**src/rtl/datapath_mc_pkg.sv**
```systemverilog
// Shared encodings for the multi-cycle datapath: register-source selects and
// the memory handshake FSM state.
package datapath_mc_pkg;

  typedef enum logic [1:0] {
    PC_HOLD = 2'd0,
    PC_INC  = 2'd1,
    PC_ALU  = 2'd2,
    PC_RFA  = 2'd3
  } pc_sel_e;

  typedef enum logic [1:0] {
    MA_HOLD  = 2'd0,
    MA_PC    = 2'd1,
    MA_ALU   = 2'd2,
    MA_HOLD3 = 2'd3
  } ma_sel_e;

  typedef enum logic [2:0] {
    RF_NONE = 3'd0,
    RF_ALU  = 3'd1,
    RF_HI   = 3'd2,
    RF_LO   = 3'd3,
    RF_MD   = 3'd4
  } rf_sel_e;

  typedef enum logic [1:0] {
    ST_IDLE  = 2'd0,
    ST_READ  = 2'd1,
    ST_WRITE = 2'd2
  } mem_state_e;

endpackage

```
**src/rtl/datapath_mc_rf_param.sv**
```systemverilog
// Register file: two combinational read ports, one clocked write port,
// register 0 hard-wired to zero.
module rf_param #(
  parameter int DATA_W    = 32,
  parameter int RF_ADDR_W = 4
) (
  input  logic                 clk,
  input  logic                 clr,
  input  logic                 we,
  input  logic [RF_ADDR_W-1:0] a_addr,
  input  logic [RF_ADDR_W-1:0] b_addr,
  input  logic [RF_ADDR_W-1:0] z_addr,
  input  logic [DATA_W-1:0]    z_data,
  output logic [DATA_W-1:0]    a_data,
  output logic [DATA_W-1:0]    b_data
);

  localparam int NREG = 1 << RF_ADDR_W;

  logic [DATA_W-1:0] regs_q [NREG];
  logic [DATA_W-1:0] regs_d [NREG];

  always_comb begin
    regs_d = regs_q;
    if (we && (z_addr != '0)) regs_d[z_addr] = z_data;
  end

  always_ff @(posedge clk or negedge clr) begin
    if (!clr) begin
      for (int i = 0; i < NREG; i++) regs_q[i] <= '0;
    end else begin
      regs_q <= regs_d;
    end
  end

  assign a_data = (a_addr == '0) ? '0 : regs_q[a_addr];
  assign b_data = (b_addr == '0) ? '0 : regs_q[b_addr];

endmodule

```
**src/rtl/datapath_mc.sv**
```systemverilog
// Multi-cycle CPU datapath: PC/MA/MD/IR/HI/LO registers, register file,
// ALU operand muxing and a req/ack memory handshake with timeout.
module datapath_mc
  import datapath_mc_pkg::*;
#(
  parameter int DATA_W    = 32,
  parameter int RF_ADDR_W = 4,
  parameter int PC_STEP   = 4,
  parameter int TIMEOUT   = 16
) (
  input  logic                 clk,
  input  logic                 clr,
  input  logic [1:0]           pc_sel,
  input  logic [1:0]           ma_sel,
  input  logic                 md_sel,
  input  logic                 alu_a_sel,
  input  logic                 alu_b_sel,
  input  logic [2:0]           rf_sel,
  input  logic [RF_ADDR_W-1:0] rf_a_addr,
  input  logic [RF_ADDR_W-1:0] rf_b_addr,
  input  logic [RF_ADDR_W-1:0] rf_z_addr,
  input  logic                 ir_en,
  input  logic                 hi_en,
  input  logic                 lo_en,
  input  logic [DATA_W-1:0]    constant_c,
  output logic [DATA_W-1:0]    alu_a,
  output logic [DATA_W-1:0]    alu_b,
  input  logic [DATA_W-1:0]    alu_z,
  input  logic [DATA_W-1:0]    alu_hi,
  input  logic [DATA_W-1:0]    alu_lo,
  input  logic                 mem_rd,
  input  logic                 mem_wr,
  output logic                 mem_req,
  output logic                 mem_we,
  output logic [DATA_W-1:0]    mem_addr,
  output logic [DATA_W-1:0]    mem_wdata,
  input  logic                 mem_ack,
  input  logic [DATA_W-1:0]    mem_rdata,
  output logic                 busy,
  output logic                 mem_err,
  output logic [DATA_W-1:0]    ir_out
);

  localparam int CNT_W = (TIMEOUT > 0) ? $clog2(TIMEOUT + 1) : 1;

  logic [DATA_W-1:0] pc_q, pc_d, ma_q, ma_d, md_q, md_d;
  logic [DATA_W-1:0] ir_q, ir_d, hi_q, hi_d, lo_q, lo_d;
  logic [DATA_W-1:0] rf_a_data, rf_b_data, rf_wdata;
  logic              rf_we, rd_done;
  mem_state_e        state_q, state_d;
  logic [CNT_W-1:0]  wait_cnt_q, wait_cnt_d, cnt_inc;
  logic              mem_err_q, mem_err_d;

  rf_param #(.DATA_W(DATA_W), .RF_ADDR_W(RF_ADDR_W)) u_rf (
    .clk    (clk),
    .clr    (clr),
    .we     (rf_we),
    .a_addr (rf_a_addr),
    .b_addr (rf_b_addr),
    .z_addr (rf_z_addr),
    .z_data (rf_wdata),
    .a_data (rf_a_data),
    .b_data (rf_b_data)
  );

  assign rd_done = (state_q == ST_READ) && mem_ack;

  always_comb begin
    pc_d = pc_q;
    case (pc_sel_e'(pc_sel))
      PC_INC:  pc_d = pc_q + DATA_W'(PC_STEP);
      PC_ALU:  pc_d = alu_z;
      PC_RFA:  pc_d = rf_a_data;
      default: pc_d = pc_q;
    endcase

    ma_d = ma_q;
    case (ma_sel_e'(ma_sel))
      MA_PC:   ma_d = pc_q;
      MA_ALU:  ma_d = alu_z;
      default: ma_d = ma_q;
    endcase

    // A finishing read owns MD even if the control unit also asks for rf_b.
    md_d = md_q;
    if (rd_done)     md_d = mem_rdata;
    else if (md_sel) md_d = rf_b_data;

    ir_d = ir_en ? md_q   : ir_q;
    hi_d = hi_en ? alu_hi : hi_q;
    lo_d = lo_en ? alu_lo : lo_q;

    rf_we    = 1'b1;
    rf_wdata = '0;
    case (rf_sel_e'(rf_sel))
      RF_ALU:  rf_wdata = alu_z;
      RF_HI:   rf_wdata = hi_q;
      RF_LO:   rf_wdata = lo_q;
      RF_MD:   rf_wdata = md_q;
      default: rf_we = 1'b0;
    endcase
  end

  always_comb begin
    state_d    = state_q;
    wait_cnt_d = wait_cnt_q;
    mem_err_d  = 1'b0;
    cnt_inc    = wait_cnt_q + 1'b1;
    case (state_q)
      ST_IDLE: begin
        wait_cnt_d = '0;
        if (mem_rd) begin
          state_d   = ST_READ;
          mem_err_d = mem_wr;
        end else if (mem_wr) begin
          state_d = ST_WRITE;
        end
      end
      ST_READ, ST_WRITE: begin
        if (mem_ack) begin
          state_d    = ST_IDLE;
          wait_cnt_d = '0;
        end else if (TIMEOUT > 0) begin
          if (cnt_inc == CNT_W'(TIMEOUT)) begin
            state_d    = ST_IDLE;
            wait_cnt_d = '0;
            mem_err_d  = 1'b1;
          end else begin
            wait_cnt_d = cnt_inc;
          end
        end
      end
      default: state_d = ST_IDLE;
    endcase
  end

  always_ff @(posedge clk or negedge clr) begin
    if (!clr) begin
      pc_q       <= '0;
      ma_q       <= '0;
      md_q       <= '0;
      ir_q       <= '0;
      hi_q       <= '0;
      lo_q       <= '0;
      state_q    <= ST_IDLE;
      wait_cnt_q <= '0;
      mem_err_q  <= 1'b0;
    end else begin
      pc_q       <= pc_d;
      ma_q       <= ma_d;
      md_q       <= md_d;
      ir_q       <= ir_d;
      hi_q       <= hi_d;
      lo_q       <= lo_d;
      state_q    <= state_d;
      wait_cnt_q <= wait_cnt_d;
      mem_err_q  <= mem_err_d;
    end
  end

  assign alu_a     = alu_a_sel ? pc_q : rf_a_data;
  assign alu_b     = alu_b_sel ? constant_c : rf_b_data;
  assign mem_req   = (state_q != ST_IDLE);
  assign mem_we    = (state_q == ST_WRITE);
  assign busy      = mem_req;
  assign mem_err   = mem_err_q;
  assign mem_addr  = ma_q;
  assign mem_wdata = md_q;
  assign ir_out    = ir_q;

endmodule

```
**config.mk**
```make
export PLATFORM = asap7
export DESIGN_NAME = datapath_mc
export DESIGN_NICKNAME = d
export VERILOG_FILES = /design/src/rtl/datapath_mc_pkg.sv /design/src/rtl/datapath_mc_rf_param.sv /design/src/rtl/datapath_mc.sv
export SDC_FILE = /design/constraint.sdc
export NUM_CORES = 2
export LEC_CHECK = 0
export BUFFER_PORTS_ARGS = -buffer_cell BUFx2_ASAP7_75t_R
export CELL_PAD_IN_SITES_DETAIL_PLACEMENT = 1
export CELL_PAD_IN_SITES_GLOBAL_PLACEMENT = 1
export CORE_ASPECT_RATIO = 1.4
export CORE_MARGIN = 1.5
export CORE_UTILIZATION = 50
export CORNER = BC
export CTS_CLUSTER_SIZE = 28
export DETAILED_ROUTE_END_ITERATION = 7
export GPL_TIMING_DRIVEN = 0
export PLACE_DENSITY = 0.94
export SYNTH_ARGS = -nofsm -noshare
export SYNTH_HDL_FRONTEND = slang
export SYNTH_SLANG_ARGS = --single-unit
```
**constraint.sdc**
```tcl
# times in ps, capacitances in fF
create_clock -name clk -period 430 [get_ports clk]
set_input_delay 21.5 -clock clk [delete_from_list [all_inputs] [get_ports clk]]
set_output_delay 21.5 -clock clk [all_outputs]
set_load 3 [all_outputs]
```
==> Word-level counts from Yosys, hierarchy flattened <==
Index checks and enable logic that the tools add are counted.
{ "word_totals": {"regBits": 712, "in_bits": 190, "output_inout_bits": 164, "word_cells": 94} }
{ "op_classes": {"addsub": 2, "magnitude_cmp": 4, "eq_ne": 14, "n_mux": 31, "n_bitwise": 3, "n_reduce_logical": 15} }
{ "op_table": {"columns": ["cell", "count"], "rows": [
  ["bitwise mux 512 bit", 1],
  ["2-to-1 mux 32 bit", 11],
  ["binary-select mux 32 bit (select 4 bit)", 2],
  ["demux 32 bit (select 4 bit)", 1],
  ["case mux 32 bit (4 select lines)", 1],
  ["case mux 32 bit (3 select lines)", 1],
  ["case mux 32 bit (2 select lines)", 1],
  ["adder 32 x 3 -> 32 bit, second input constant", 1],
  ["greater-or-equal comparator 5 bit, second input constant", 3],
  ["NOT 4 -> 5 bit", 3],
  ["2-to-1 mux 5 bit", 2],
  ["case mux 5 bit (2 select lines)", 1],
  ["== test 2 bit, second input constant", 4],
  ["logical NOT 4 bit", 2],
  ["2-to-1 mux 2 bit", 4],
  ["nonzero test 2 bit", 4],
  ["== test 2 x 1 -> 1 bit, second input constant", 3],
  ["== test 3 x 2 -> 1 bit, second input constant", 2],
  ["!= test 3 bit, second input constant", 2],
  ["adder 5 x 1 -> 5 bit, second input constant", 1],
  ["== test 5 bit, second input constant", 1],
  ["less-than comparator 5 x 1 -> 1 bit, second input constant", 1],
  ["2-to-1 mux 1 bit", 4],
  ["case mux 2 bit (2 select lines)", 1],
  ["10 further kinds", 12]
]} }

==> Longest topological paths before layout <==
{ "depth": {"ltp_word": 7, "depth_mapped": 10, "mapped_depth_nobuf": 6} }

==> Hierarchy <==
Synthesis repeated with hierarchy kept, for this count alone.
{ "unflattened": {"cells_unflattened": 4631, "hier_area_um2": 610.246} }
{ "by_module_without_submodules": {"columns": ["mod", "instances", "cells_each", "area_each_um2", "seq_area_each_um2"], "rows": [
  ["rf_param", 1, 3355, 438.377, 181.958],
  ["datapath_mc", 1, 1276, 171.869, 75.816]
]} }

==> Least setup slack after synthesis <==
OpenSTA, ideal clock, no wires.
{ "synth_path": {"path_type": "register to register", "start": "reg pc_q[2]", "end": "reg pc_q[31]", "setup_ps": 5.7, "arrival_ps": 238.2, "t_required_ps": 424.3, "slack_ps": 186.0, "path_stages_with_launch": 8, "path_buffers": 1, "period_less_slack_ps": 244.0, "path_cell_list": "DFFASRHQNx1 OR5x1 BUFx6f OR4x2 OR2x2 OR3x2 OR3x1 AO32x1"} }
{ "synth_via": {"elab_chain_len": 2} }
{ "synth_rtl": {"columns": ["element", "line", "rtl"], "rows": [
  ["start, declared", "datapath_mc.sv:46", "logic [DATA_W-1:0] pc_q, pc_d, ma_q, ma_d, md_q, md_d;"],
  ["start signal, assigned", "datapath_mc.sv:149", "pc_q <= pc_d;"],
  ["adder 32 x 3 -> 32 bit", "datapath_mc.sv:71", "PC_INC: pc_d = pc_q + DATA_W'(PC_STEP);"],
  ["case mux 32 bit (3 select lines)", "datapath_mc.sv:70", "case (pc_sel_e'(pc_sel))"]
]} }
No other way between the ends.
A chain may end at the register's enable or synchronous reset.

==> Final worst setup path <==
{ "layout_path": {"start": "in rf_a_addr[0]", "end": "out alu_a[9]"} }
{ "layout_via": {"elab_chain_len": 6, "elab_cells_between_ends": 7, "classes_between": "mux (5); bitwise (1); reduce/logical (1)"} }
{ "layout_rtl": {"columns": ["element", "line", "rtl"], "rows": [
  ["start, declared", "datapath_mc.sv:19", "input logic [RF_ADDR_W-1:0] rf_a_addr,"],
  ["NOT 4 -> 5 bit (not written as such)", "datapath_mc_rf_param.sv:36", "assign a_data = (a_addr == '0) ? '0 : regs_q[a_addr];"],
  ["binary-select mux 32 bit (select 4 bit)", "datapath_mc_rf_param.sv:36", null],
  ["2-to-1 mux 32 bit (not written as such) (2 in series)", "datapath_mc_rf_param.sv:36", null],
  ["2-to-1 mux 32 bit *", "datapath_mc_rf_param.sv:36", null],
  ["2-to-1 mux 32 bit *", "datapath_mc.sv:161", "assign alu_a = alu_a_sel ? pc_q : rf_a_data;"],
  ["end, declared", "datapath_mc.sv:26", "output logic [DATA_W-1:0] alu_a,"]
]} }
Mark *: on every way between the ends. The rest lies on a longest branch, timed or not. The select of a mux whose other input is x is not followed.

==> results.json <==
{
  "status": "complete, but fails checks",
  "violations": "max-slew violations",
  "place_congestion": 0.757,
  "p_per_area_nw_per_um2": 13200,
  "critPathKind": "in -> out",
  "synth_ff_type": "DFFASRHQNx1",
  "syn_avg_cell_area_um2": 0.133,
  "ctsResizeCount": 0,
  "grt.overflow.total": 0,
  "ant_nets": 0,
  "rows": 152,
  "synth_cells": 4577,
  "final_nets": 6374,
  "syn_to_final_growth_pct": 20.1,
  "vias": 62500,
  "crit_path_start": "rf_a_addr[0]",
  "drc": 0,
  "critPathLaunchType": "primary input",
  "reg2reg_depth": 7,
  "slowest_delay_ps": 42,
  "fin_total_pwr_mw": 9.65,
  "grt_pass1_vias": 54700,
  "dpl_worst_slack_ps": 126,
  "synth_cell_type_count": 41,
  "wl_um": 29700,
  "cts.reportedPaths.clkPinSlew_ps": 17,
  "min_path_cells": 5,
  "cap_violations": 0,
  "grt.total_usage_pct": 23.6,
  "ys_seq_area_share_pct": 42.2,
  "slew_violations": 16,
  "required_ps": 409,
  "cts_root_buf": "BUFx8",
  "finClkSkew_ps": 8.69,
  "ir_drop_v": 0.00458,
  "grt_pass1_wl_um": 40000,
  "worstHoldPathType": "in -> reg",
  "synth_top_area_cell": "DFFASRHQNx1",
  "place.port_buffers": 345,
  "clkLatencyLatePin_ps": 80,
  "synth_warnings": 1,
  "first_pass_iters": 8,
  "die_area_um2": 1440,
  "synth_top_cells_by_count": "719 x NAND2x1, 682 x OA21x2, 680 x DFFASRHQNx1",
  "via_per_inst": 9.48,
  "fp.dieW_um": 32.5,
  "drive_gt1_share_pct": 42.4,
  "endpoint_kind": "primary output",
  "worst_slack_ps": 107,
  "cts.sinks": 680,
  "period_minus_slack_ps": 323,
  "synth_top_area_share_pct": 42.2,
  "r2r_setup_slack_ps": 144,
  "num_antenna_cells": 0,
  "cts_buffers": 35,
  "rsz0062_at_grt": "no",
  "hold-worst-slack_ps": 3.45,
  "grt_max_degree": 104,
  "max_slew_margin_pct": -1.19,
  "syn_area_um2": 610,
  "fillers": 8938,
  "drt_iter0_markers": 2433,
  "cts.path.max_buffers": 3,
  "cpMostUsedCell": "BUFx2",
  "cts_setup_buffers": 0,
  "cts_tree": "done",
  "io_pins": 354,
  "tightestPinTransition_ps": 324,
  "fin_crit_sh_pct": 75.2,
  "reg2reg_to": "pc_q[31]$_DFFE_PN0P_",
  "cp_max_fo": 10,
  "initial_core_util_pct": 50.4,
  "htreeDepth": 2,
  "synth-seq-cells": 680,
  "hold_end": "mem_addr[9]$_DFFE_PN0P_",
  "routedWlPerCell_um": 4.51,
  "finalHoldViolations": 0,
  "synthArstFlopShare_pct": 100,
  "slowest_stage": "BUFx2",
  "path_cells": "BUFx3, BUFx2, BUFx2, BUFx2, OA211x2, OR3x1, AO32x1, OA21x2, BUFx2",
  "finalSetupViolations": 0,
  "critPathArrivalTime_ps": 302,
  "yosysMostFrequentCell": "NAND2x1",
  "die_height_um": 44.3,
  "min_from": "alu_z[9]",
  "hpwl_um": 19500,
  "yosys-top-cells-area": "DFFASRHQNx1 42%, OA21x2 11%, NAND2x1 10%",
  "leakagePower_nw": 366,
  "core_um2": 1210,
  "r2r-start": "pc_q[5]$_DFFE_PN0P_",
  "fmax_ghz": 3.09
}
==> critical path: cells and delay by family <==
family	cells	cell delay, ps
compound gates	3	87
simple gates	1	25
buf+inv	5	149
==> sequential cells by signal, indices dropped and copies added (netlist names) <==
name and cells:
u_rf.regs_q 480, hi_q 32, ir_out 32, lo_q 32, mem_addr 32, mem_wdata 32
pc_q 32, wait_cnt_q 5, state_q 2, mem_err 1
==> layout by cell type, fill, tap and decap left out, types with 16 or more instances in the layout <==
master       count
BUFx2         1313
NAND2x1        719
OA21x2         682
DFFASRHQNx1    680
TIEHIx1        680
AO21x1         440
INVx1          436
OA211x2        379
OR3x1          213
NOR2x1         163
AO221x1        117
AND2x2          58
OR2x2           57
AO33x2          40
BUFx16f         38
OAI22x1         32
AO32x1          16
==> worst max-delay path by stage <==
stage / endpoint / slack [ps] / cells after the start
global route: alu_a[9] / 112 / 9
finish: alu_a[9] / 107 / 9
global placement: wait_cnt_q[2]$_DFFE_PN0P_ / -526 / 1
detailed placement: alu_a[9] / 126 / 9
CTS: alu_b[4] / 120 / 7
floorplan: pc_q[31]$_DFFE_PN0P_ / 186 / 7
==> routing by layer <==
metal	track usage [%]	routed length (µm)
M2	41.9	6470
M3	47.3	13600
M4	11.2	5880
M5	15.4	3390
M6	0.237	169
M7	1.49	223
==> metrics by stage <==
| stage | instance area [µm²] | cells | TNS (ps) | util, % |
|---|---|---|---|---|
| 6_report | 733 | 6591 | 0 | 60.6 |
| 5_1_grt | 733 | 6591 | 0 | 60.6 |
| 4_1_cts | 733 | 6591 | 0 | 60.6 |
| 3_5_place_dp | 679 | 5989 | 0 | 56.1 |
| 3_3_place_gp | 676 | 5982 | -307310 | 55.9 |
| 2_1_floorplan | 640 | 5256 | 0 | - |
==> cells by family after synthesis <==
group / count (synthesis) / synth area share (%)
buffers and inverters: 868 / 8.30
DFF: 680 / 42.2
adders and majority gates: 1 / 0.0215
xor gates and xnor gates: 14 / 0.370
and+or+nand+nor: 1252 / 18.0
other: 1 / 0.00717
AOI/OAI and AO/OA: 1761 / 31.0
==> power breakdown <==
| part | internal (mW) | total (mW) | switching, mW | leakage [nW] |
|---|---|---|---|---|
| combinational | 2.05 | 4.08 | 2.04 | 270 |
| clock | 0.889 | 1.81 | 0.924 | 14.0 |
| sequential | 3.10 | 3.75 | 0.649 | 81.6 |
| total | 6.04 | 9.65 | 3.61 | 366 |
==> cell type report <==
class	count	area, µm²	share of cell area [%]
tie cells	680	29.7	4.06
plain buffers	431	31.5	4.30
clock buffers	49	13.3	1.82
multi-input cells	3028	302	41.2
flip-flops and latches	680	258	35.2
inverters	437	19.1	2.61
well taps	381	11.1	1.52
clock inverters	14	1.36	0.185
repair buffers	891	66.9	9.13
==> repair_timing <==
action,CTS,global route
setup endpoints to repair,0,0
hold buffers,539,0
endpoints found under the hold margin,505,0
Power figures use the tool's default switching activity.
